`src/rtl/rx_iq_scheduler.sv`:
```
// RX I/Q sample FIFO that pops one sample per bus RX IQ read burst.
// Optional FIFO flush command enabled by RX_IQ_SCHED_FLUSH_EN.
module rx_iq_scheduler #(
  parameter int DEPTH_LOG2 = 4,
  parameter int CMD_RX_IQ  = 4,
  parameter int BURST_LEN  = 8
`ifdef RX_IQ_SCHED_FLUSH_EN
  , parameter int CMD_FLUSH = 5
`endif
) (
  input  logic                  clk_in,
  input  logic                  rst_n,
  input  logic [15:0]           ddc_i,
  input  logic [15:0]           ddc_q,
  input  logic                  ddc_valid,
  input  logic [3:0]            DATA_IN,
  input  logic                  DATA_SYNC,
  input  logic                  ovf_clear,
  output logic [15:0]           iq_i_out,
  output logic [15:0]           iq_q_out,
  output logic                  burst_active,
  output logic [DEPTH_LOG2:0]   fifo_level,
  output logic [7:0]            overflow_cnt,
  output logic                  underrun
);

  localparam int DEPTH = 1 << DEPTH_LOG2;
  localparam int CW = (BURST_LEN > 1) ? $clog2(BURST_LEN) : 1;
  localparam logic [DEPTH_LOG2:0] FULL = (DEPTH_LOG2+1)'(DEPTH);
  localparam logic [CW-1:0] LAST = CW'(BURST_LEN - 1);
  localparam logic [3:0] RX_NIB = 4'(CMD_RX_IQ);

  typedef enum logic {IDLE, BURST} state_t;

  state_t state, state_nx;
  logic [CW-1:0] cnt, cnt_nx;

  logic [15:0] mem_i [DEPTH];
  logic [15:0] mem_q [DEPTH];
  logic [DEPTH_LOG2-1:0] wr_ptr, rd_ptr;
  logic [DEPTH_LOG2:0] lvl_base;
  logic [7:0] ovf_base;
  logic start, pop, push, drop, flush, urun_evt;

  assign start = DATA_SYNC && (DATA_IN == RX_NIB);

`ifdef RX_IQ_SCHED_FLUSH_EN
  assign flush = DATA_SYNC && (DATA_IN == 4'(CMD_FLUSH));
`else
  assign flush = 1'b0;
`endif

  assign pop      = start && (fifo_level != '0);
  assign urun_evt = start && (fifo_level == '0);

  // Flush or pop frees space before the same-cycle push is judged
  assign lvl_base = flush ? '0
                  : fifo_level - (DEPTH_LOG2+1)'(pop);
  assign push = ddc_valid && (lvl_base != FULL);
  assign drop = ddc_valid && !push;

  // Clear is applied before any same-cycle overflow event
  assign ovf_base = ovf_clear ? 8'd0 : overflow_cnt;

  always_ff @(posedge clk_in or negedge rst_n) begin
    if (!rst_n) begin
      state <= IDLE;
      cnt   <= '0;
    end else begin
      state <= state_nx;
      cnt   <= cnt_nx;
    end
  end

  always_comb begin
    state_nx = state;
    cnt_nx   = '0;
    unique case (state)
      IDLE: begin
        if (start) state_nx = BURST;
      end
      BURST: begin
        if (DATA_SYNC) begin
          state_nx = start ? BURST : IDLE;
        end else if (cnt == LAST) begin
          state_nx = IDLE;
        end else begin
          cnt_nx = cnt + 1'b1;
        end
      end
      default: state_nx = IDLE;
    endcase
  end

  always_comb begin
    burst_active = (state == BURST);
  end

  always_ff @(posedge clk_in) begin
    if (push) begin
      mem_i[wr_ptr] <= ddc_i;
      mem_q[wr_ptr] <= ddc_q;
    end
  end

  always_ff @(posedge clk_in or negedge rst_n) begin
    if (!rst_n) begin
      wr_ptr       <= '0;
      rd_ptr       <= '0;
      fifo_level   <= '0;
      iq_i_out     <= '0;
      iq_q_out     <= '0;
      overflow_cnt <= '0;
      underrun     <= 1'b0;
    end else begin
      if (push) wr_ptr <= wr_ptr + 1'b1;
      if (flush) rd_ptr <= wr_ptr;
      else if (pop) rd_ptr <= rd_ptr + 1'b1;
      fifo_level <= lvl_base + (DEPTH_LOG2+1)'(push);
      if (pop) begin
        iq_i_out <= mem_i[rd_ptr];
        iq_q_out <= mem_q[rd_ptr];
      end
      if (drop && ovf_base != 8'hFF)
        overflow_cnt <= ovf_base + 8'd1;
      else
        overflow_cnt <= ovf_base;
      underrun <= urun_evt | (underrun & ~ovf_clear);
    end
  end

endmodule

```
`config.mk`:
```
export PLATFORM = ihp-sg13g2
export DESIGN_NAME = rx_iq_scheduler
export DESIGN_NICKNAME = d
export VERILOG_FILES = /design/src/rtl/rx_iq_scheduler.sv
export SDC_FILE = /design/constraint.sdc
export NUM_CORES = 1
export LEC_CHECK = 0
export BUFFER_PORTS_ARGS = -buffer_cell sg13g2_buf_4
export CAP_MARGIN = 20
export CORE_MARGIN = 24
export CORE_UTILIZATION = 35
export DETAILED_ROUTE_END_ITERATION = 7
export GPL_ROUTABILITY_DRIVEN = 0
export PLACE_DENSITY_LB_ADDON = 0.2
export SYNTH_ARGS = -nofsm -noshare
export SYNTH_HDL_FRONTEND = slang
export SYNTH_SLANG_ARGS = --single-unit
```
`constraint.sdc`:
```
create_clock -name clk_in -period 3.6 [get_ports clk_in]
set_clock_uncertainty 0.05 [all_clocks]
set_input_delay 0.36 -clock clk_in [delete_from_list [all_inputs] [get_ports clk_in]]
set_output_delay 0.36 -clock clk_in [all_outputs]
set_load 0.01 [all_outputs]
```
==> results of run 1 <==
==> cell families after synthesis <==
logic type	after synthesis	share of synthesized area, %
other cells	1	0.0148
compound gates	11	0.214
flops	570	56.8
mux	713	32.9
buf+inv	201	7.72
xor+xnor	13	0.384
simple gates	89	1.92
==> flip-flops by register name (all words and copies together) (netlist names) <==
name,flops
burst_active,1
iq_i_out,16
wr_ptr,4
fifo_level,5
mem_i,256
mem_q,256
cnt,3
iq_q_out,16
overflow_cnt,8
underrun,1
rd_ptr,4
==> final cells by class <==
class                      instances  share of cell area [%]
timing repair buffer             306                    5.13
sequential                       570                    49.5
inverter                           4                  0.0418
multi-input combinational        826                    30.8
clock buffer                      98                    7.88
tie                              512                    6.59
==> path summary, 6_finish.rpt <==
path | from | to | slack, ns
worst min register to register | cnt[0]$_DFF_PN0_ | cnt[0]$_DFF_PN0_ | 0.25
worst max-delay path | fifo_level[2]$_DFF_PN0_ | mem_i[15][6]$_DFFE_PP_ | 1.41
worst max register to register | fifo_level[2]$_DFF_PN0_ | mem_i[15][6]$_DFFE_PP_ | 1.41
worst min-delay path | ddc_i[4] | mem_i[1][4]$_DFFE_PP_ | 0.16
min in group asynchronous | rst_n | iq_i_out[14]$_DFFE_PN0P_ | 0.19
max in group asynchronous | rst_n | iq_q_out[14]$_DFFE_PN0P_ | 2.44
==> per-layer routing <==
metal / GRT usage [%] / routed length [µm] / up-vias / part of all wire, %
Metal2: 15.0 / 46400 / 6494 / 53
Metal1: - / - / 7428 / -
Metal3: 11.0 / 40900 / 79 / 47
Metal5: 0.0133 / 49 / - / 0.056
Metal4: 0.0164 / 501 / 4 / 0.57
==> power by group <==
| part | internal, mW | total (mW) | switching, mW |
|---|---|---|---|
| clock network | 3.95 | 5.91 | 1.96 |
| logic | 3.72 | 5.70 | 1.99 |
| registers | 12.6 | 13.7 | 1.04 |
| total | 20.3 | 25.3 | 4.99 |
==> synth_stat cells (all sizes together) <==
cell	number
nor4	4
nor2	14
o21ai	6
xnor2	10
or2	3
tiehi	1
and4	10
nor3	3
a22oi	1
xor2	3
nand2b	3
a21o	1
and3	6
inv	4
mux4	161
nand3b	5
mux2	552
nand3	8
or3	1
nand2	8
dfrbpq	570
nor2b	12
or4	1
nand4	8
and2	3
a21oi	3
buf	197
==> worst max-delay path, cell delays in order, from the launching register on <==
cell and delay, ns:
dfrbpq_1 0.27, nor2_2 0.11, nand3_1 0.06, mux2_2 0.12, buf_1 0.16, nand3b_1 0.54, buf_1 0.29, buf_1 0.28
mux2_1 0.19
==> metrics by stage <==
| step | utilization (%) | instances | hold slack, ns | instance area (µm²) | total power, mW |
|---|---|---|---|---|---|
| floorplan | - | 2109 | 0.216 | 52800 | 18.2 |
| global placement | 37.5 | 2218 | 0.226 | 52000 | 19.5 |
| CTS | 40.7 | 2316 | 0.0949 | 56400 | 25.6 |
| detailed placement | 37.5 | 2218 | 0.240 | 52000 | 19.6 |
| finish | 40.7 | 2316 | 0.164 | 56400 | 25.3 |
| global route | 40.7 | 2316 | 0.0881 | 56400 | 26.4 |
==> results_dict.tcl, run 1 <==
set metrics [dict create \
    status "complete, but fails checks" \
    violations "fanout limit" \
    ys_seq_elements 570 \
    slew_violations 0 \
    drc 0 \
    cts_buffers 89 \
    post-route-min-period_ns 2.19 \
    clkSlewWorstSetupHoldPaths_ns 0.03 \
    synth_top_area_share_pct 56.8 \
    die_x_um 423 \
    cts_setup_buffers 0 \
    final.period_utilization_pct 60.8 \
    antenna_found_initial 0 \
    worstSetupStartpointType "flip-flop" \
    hold_class "input port to flip-flop" \
    drv_fanout 1 \
    critPathKind "flip-flop to flip-flop" \
    drtPass1Iterations 4 \
    worst_pin_slew_ns 0.605 \
    cts_num_sinks 570 \
    synth_area_leaders "dfrbpq_1, mux2_1, mux4_1, buf_16, buf_8" \
    grt.total_usage_pct 6.43 \
    mostFrequentLayoutCells "dfrbpq_1, mux2_1, tiehi, buf_1, mux4_1" \
    register_area_um2 27900 \
    grt_pass1_vias 16000 \
    cts_resized 0 \
    vias 14000 \
    arrival_ns 2.36 \
    power_density_nw_per_um2 449 \
    critPathMaxFanout 8 \
    p_leak_nw 5560 \
    ant_nets 0 \
    ioPinCount 88 \
    nets 2350 \
    dieArea_um2 179000 \
    start_util_pct 35.4 \
    htree_levels 4 \
    reg2reg_depth 8 \
    core_area_um2 139000 \
    cts-hold-fix-buffers 0 \
    synth-seq-area-share_pct 56.8 \
    rsz0062_at_grt "false" \
    fill_cells 7927 \
    hold_depth 2 \
    grt_pass1_wl_um 130000 \
    maxCapViolCount 0 \
    port_buffers 87 \
    syn-mean-instance-area_um2 30.7 \
    hold_viol 0 \
    die_h_um 423 \
    via_per_inst 6.05 \
    syn2layout_area_growth_pct 14.8 \
    wl_per_cell_um 37.9 \
    clk_latency_ns 0.34 \
    fmax_ghz 0.457 \
    setup_viol 0 \
    slew-limit-headroom_pct 75.9 \
    grt_max_degree 17 \
    endpoint_kind "flip-flop" \
    finalSetupTns_ns 0 \
    dp_hpwl_um 64200 \
    clock_path_buffers 3 \
    synthDistinctLibCells 38 \
    fin_ws_ns 1.41 \
    peakVddDrop_uv 4680 \
    tritoncts "built" \
    drt-total-wl_um 87800 \
    synth_warnings 1 \
    drtIter0Drc 445 \
    taps 0 \
    layout_commonest_cell "dfrbpq_1" \
    pre_cts_slack_ns 1.02 \
    postSynthCellCount 1598 \
    multi_input_area_um2 17400 \
    core.rowCount 98 \
    cts_root_buf "buf_16" \
    syn-cell-area_um2 49100 \
    synth_area_leader_cell "dfrbpq_1" \
    cp_data_required_time_ns 3.77 \
    grt_overflow 0 \
    drive_gt1_share_pct 9.84 \
    antennaDiodeCount 0 \
]
No activity file was read; power rests on OpenSTA's default activity.
==> inputs of run 2 (changes only) <==
- clock period: 3.6 -> 1.95 ns (I/O delays scaled with it)
==> run 2 against run 1 <==
Compared with the run above: the run still ends with fanout limit unresolved; clock-buffer cell count unchanged; flip-flop and latch count unchanged; non-clock buffer count increased by 51; highest routed layer unchanged.
==> results_dict.tcl, run 2 (synthesis results as in run 1) <==
set metrics [dict create \
    clock_path_buffers 3 \
    drtPass1Iterations 4 \
    taps 0 \
    drt-total-wl_um 88000 \
    rsz0062_at_grt "false" \
    violations "fanout limit" \
    grt_overflow 0 \
    status "complete, but fails checks" \
    clk_latency_ns 0.34 \
    power_density_nw_per_um2 815 \
    critPathKind "flip-flop to flip-flop" \
    slowest_stage "dfrbpq_1" \
    cts_root_buf "buf_16" \
    syn2layout_area_growth_pct 17.6 \
    grt_max_degree 17 \
    cts-hold-fix-buffers 33 \
    port_buffers 87 \
    core.rowCount 98 \
    antenna_found_initial 0 \
    finalSetupTns_ns 0 \
    ant_nets 0 \
    peakVddDrop_uv 8210 \
    fmax_ghz 0.586 \
    clkSlewWorstSetupHoldPaths_ns 0.02 \
    worst_pin_slew_ns 0.462 \
    cp_data_required_time_ns 2.11 \
    post-route-min-period_ns 1.71 \
    placedCellCount 2236 \
    arrival_ns 1.87 \
    die_h_um 423 \
    hold_viol 0 \
    p_leak_nw 5520 \
    cts_buffers 89 \
    drv_fanout 2 \
    cts_setup_buffers 0 \
    nets 2401 \
    grt.total_usage_pct 6.46 \
    maxCapViolCount 0 \
    crit_buf_inv 3 \
    slew-limit-headroom_pct 81.6 \
    dp_hpwl_um 65100 \
    drtIter0Drc 483 \
    tritoncts "built" \
    drive_gt1_share_pct 13.7 \
    cts_resized 0 \
    htree_levels 4 \
    layout_commonest_cell "dfrbpq_1" \
    final.period_utilization_pct 87.5 \
    endpoint_kind "flip-flop" \
    grt_pass1_vias 16200 \
    cp_cell_sequence "nor2b_2 -> nand3_1 -> mux2_2 -> buf_1 -> nand4_1 -> buf_2 -> buf_4 -> mux2_1" \
    core_area_um2 139000 \
    grt_pass1_wl_um 131000 \
    ioPinCount 88 \
    top_regs "mem_i x256, mem_q x256" \
    dieArea_um2 179000 \
    critPathMaxStageDelay_ns 0.25 \
    hold_class "input port to flip-flop" \
    slew_violations 0 \
    fin_cells 2374 \
    setup_viol 0 \
    wl_per_cell_um 37.1 \
    vias 14200 \
    cp_top_family "buffers and inverters" \
    die_x_um 423 \
    worstSetupStartpointType "flip-flop" \
    drc 0 \
    critPathMaxFanout 8 \
    start_util_pct 35.4 \
    via_per_inst 6.00 \
    worst_hold_slack_ns 0.104 \
    cts_num_sinks 570 \
    mostFrequentLayoutCells "dfrbpq_1, mux2_1, tiehi, mux4_1, buf_1" \
]
-- run 2: cell count changes in the layout (fill, tap and decap cells not counted) --
cell,delta
antennanp,+7
buf_1,-79
buf_2,+50
buf_4,+24
buf_8,+23
dlygate4sd3_1,+33
-- run 2: final cells by class --
cell class	count	area, µm²
Timing Repair Buffer	357	4210
Tie cell	512	3720
Clock buffer	98	4450
Fill cell	7816	80900
Antenna cell	7	38.1
Sequential cell	570	27900
Inverter	4	23.6
Multi-Input combinational cell	826	17400
-- run 2: worst reg2reg max path, stage by stage (launching register included) --
cell	delay [ns]
dfrbpq_1	0.25
nor2b_2	0.19
nand3_1	0.11
mux2_2	0.21
buf_1	0.12
nand4_1	0.07
buf_2	0.20
buf_4	0.21
mux2_1	0.19
-- run 2: power breakdown --
part	total, mW	internal [mW]	switching, mW
logic	10.8	7.12	3.73
registers	25.3	23.4	1.97
clock network	10.9	7.29	3.61
total	47.1	37.8	9.31
-- run 2: per-layer routing --
metal	vias to the layer above	GRT usage [%]	wire length, µm
Metal1	7538	-	-
Metal3	73	10.9	40400
Metal5	-	0	7
Metal2	6621	15.3	47100
Metal4	2	0.0375	401
-- run 2: worst paths after layout --
| kind | slack, ns | start | end | cells after the start |
|---|---|---|---|---|
| max in group asynchronous | 0.98 | rst_n | iq_i_out[1]$_DFFE_PN0P_ | 4 |
| hold / removal | 0.10 | ddc_valid | wr_ptr[3]$_DFFE_PN0P_ | 4 |
| min in group asynchronous | 0.41 | rst_n | iq_q_out[6]$_DFFE_PN0P_ | 2 |
| setup reg to reg | 0.24 | fifo_level[4]$_DFF_PN0_ | mem_i[4][1]$_DFFE_PP_ | 8 |
| hold reg to reg | 0.25 | cnt[0]$_DFF_PN0_ | cnt[0]$_DFF_PN0_ | 1 |
| setup / recovery | 0.24 | fifo_level[4]$_DFF_PN0_ | mem_i[4][1]$_DFFE_PP_ | 8 |
-- run 2: stage by stage --
stage / setup WS, ns / power, mW / util, % / cell area, µm²
2_1_floorplan: 0.523 / 33.6 / - / 52800
3_3_place_gp: 0.164 / 36.2 / 38.0 / 52700
3_5_place_dp: 0.155 / 36.4 / 38.0 / 52700
4_1_cts: 0.198 / 47.5 / 41.6 / 57700
5_1_grt: 0.0728 / 49.0 / 41.6 / 57700
6_report: 0.243 / 47.1 / 41.6 / 57800
==> inputs of run 3 (changes only) <==
- ABC_AREA: default -> 1
==> run 3 against run 2 <==
Compared with the run above: the run still ends with fanout limit unresolved; via count up 51%; flip-flop and latch count unchanged; combinational power up 15%; area after synthesis up 6.0%; cell area up 7.8%; sequential share of layout area down 3.5 points; hold slack worse by 0.021 ns; sequential power about the same; largest cell class unchanged; highest routed layer is now Metal4.
==> results_dict.tcl, run 3 <==
set metrics [dict create \
    htree_levels 4 \
    grt_max_degree 17 \
    hp-start "ddc_q[8]" \
    mostFrequentLayoutCells "o21ai_1, dfrbpq_1, tiehi, nand2_2, buf_1" \
    synthFlopType "dfrbpq_1" \
    power_density_nw_per_um2 779 \
    antennaDiodeCount 0 \
    cts_root_buf "buf_16" \
    critPathKind "flip-flop to flip-flop" \
    synthDistinctLibCells 30 \
    synth_most_common_cell "o21ai_1" \
    synth_area_leader_cell "dfrbpq_1" \
    grt_pass1_wl_um 166000 \
    drtPass1Iterations 4 \
    final.period_utilization_pct 97.8 \
    clkSlewWorstSetupHoldPaths_ns 0.02 \
    fin_ws_ns 0.0430 \
    antenna_found_initial 0 \
    drt-total-wl_um 113000 \
    slowest_stage "dfrbpq_2" \
    top_regs "mem_i x256, mem_q x256" \
    p_leak_nw 5710 \
    postSynthCellCount 2815 \
    maxCapViolCount 0 \
    worst_pin_slew_ns 0.332 \
    synth_top_area_share_pct 53.6 \
    drc 0 \
    layout_commonest_cell "o21ai_1" \
    worstSetupStartpointType "flip-flop" \
    hold_viol 0 \
    reg2reg_from "fifo_level[1]$_DFF_PN0_" \
    port_buffers 87 \
    vias 21400 \
    die_x_um 434 \
    tritoncts "built" \
    fmax_ghz 0.524 \
    cp_data_required_time_ns 2.11 \
    nets 3806 \
    start_util_pct 35.4 \
    ioPinCount 88 \
    violations "fanout limit" \
    die_h_um 434 \
    clock_path_buffers 3 \
    synth_area_leaders "dfrbpq_1, o21ai_1, nand2_2, buf_16, nand3_1" \
    drv_fanout 1 \
    synth_common_cells "o21ai_1, dfrbpq_1, nand2_2" \
    synth-seq-area-share_pct 53.6 \
    arrival_ns 2.07 \
    peakVddDrop_uv 26900 \
    fin_cells 3772 \
    syn-cell-area_um2 52100 \
    startpoint "fifo_level[1]$_DFF_PN0_" \
    cp_cell_sequence "nor2_2 -> nand2_2 -> nor2b_2 -> nor2_2 -> buf_2 -> nand4_1 -> nand2_2 -> nand2_2 -> nand2_2 -> nor2b_2 -> buf_1 -> nand3_1 -> buf_4 -> buf_8 -> buf_1 -> o21ai_1" \
    clk_latency_ns 0.35 \
    core.rowCount 101 \
    setup_viol 0 \
    grt_overflow 0 \
    ant_nets 0 \
    pre_cts_slack_ns -0.0847 \
    syn-mean-instance-area_um2 18.5 \
    placedCellCount 3616 \
    syn2layout_area_growth_pct 19.6 \
    critPathMaxFanout 8 \
    wl_per_cell_um 29.9 \
    via_per_inst 5.69 \
    ys_seq_elements 570 \
    fill_cells 8917 \
    core_area_um2 147000 \
    crit_path_frequent_cell "nand2_2" \
    cts_buffers 89 \
    post-route-min-period_ns 1.91 \
    drtIter0Drc 919 \
    hold_class "input port to flip-flop" \
    dieArea_um2 188000 \
    dp_hpwl_um 84400 \
    slew_violations 0 \
    grt.total_usage_pct 7.62 \
    endpoint_kind "flip-flop" \
    drive_gt1_share_pct 22.6 \
    rsz0062_at_grt "true" \
    grt_pass1_vias 22200 \
    critPathMaxStageDelay_ns 0.19 \
    status "complete, but fails checks" \
    slew-limit-headroom_pct 86.8 \
    cts_num_sinks 570 \
    synth_warnings 1 \
    taps 0 \
]
run 3: worst paths after layout:
path | slack, ns | endpoint | depth (start not counted)
max | 0.04 | mem_q[13][15]$_DFFE_PP_ | 16
min | 0.08 | mem_q[8][8]$_DFFE_PP_ | 3
max reg2reg | 0.04 | mem_q[13][15]$_DFFE_PP_ | 16
min reg2reg | 0.22 | cnt[0]$_DFF_PN0_ | 1
max in group asynchronous | 1.24 | iq_i_out[1]$_DFFE_PN0P_ | 3
min in group asynchronous | 0.11 | iq_i_out[14]$_DFFE_PN0P_ | 1
run 3: area by class of cell:
cell class	instances	area [µm²]	area share [%]
Sequential cell	570	27900	44.8
Clock buffer	98	4450	7.14
Inverter	66	372	0.597
Tie cell	512	3720	5.97
Multi-Input combinational cell	1922	18200	29.3
Timing Repair Buffer	604	7590	12.2
run 3: layer usage:
metal	GRT usage [%]	share of wire (%)	wire length [µm]
Metal5	0	0	0
Metal4	0	0.95	1080
Metal3	13.4	47	53200
Metal2	17.4	52	58400
run 3: cell families after synthesis:
| group | Yosys count | share of synthesized area [%] |
|---|---|---|
| buf+inv | 322 | 11.4 |
| flops | 570 | 53.6 |
| xor+xnor | 11 | 0.307 |
| other cells | 1 | 0.0139 |
| compound gates | 813 | 14.9 |
| simple gates | 1098 | 19.7 |
run 3: timing repair:
item | CTS | global route
endpoints found under the hold margin | 30 | 3
pin swaps | 1 | 15
resized for setup | 0 | 124
setup buffers | 2 | 39
setup endpoints to repair | 5 | 426
gates cloned | 0 | 0
hold buffers | 15 | 2
run 3: power breakdown:
part           switching (mW)  internal, mW
sequential               2.17          22.9
clock                    3.69          7.29
combinational            6.80          5.60
total                    12.7          35.8
run 3: through the flow:
step | total power, mW | area, µm² | hold slack [ns] | setup TNS [ns] | utilization (%)
final | 48.5 | 62300 | 0.0825 | 0 | 42.3
after global routing | 50.9 | 62300 | 0.00486 | -6.21 | 42.3
after CTS | 48.3 | 60800 | 0.0171 | -0.00411 | 41.3
after detailed placement | 37.2 | 56100 | 0.217 | -3.85 | 38.1
after global placement | 37.1 | 56100 | 0.217 | -2.53 | 38.1
after floorplan | 33.2 | 55800 | 0.200 | 0 | -
run 3: critical path: cells and delay by family, from the launching register on:
family / cells / cell delay (ns)
AO/OA/AOI/OAI: 1 / 0.11
AND/OR/NAND/NOR: 10 / 0.86
buffers and inverters: 5 / 0.57
flip-flops: 1 / 0.19
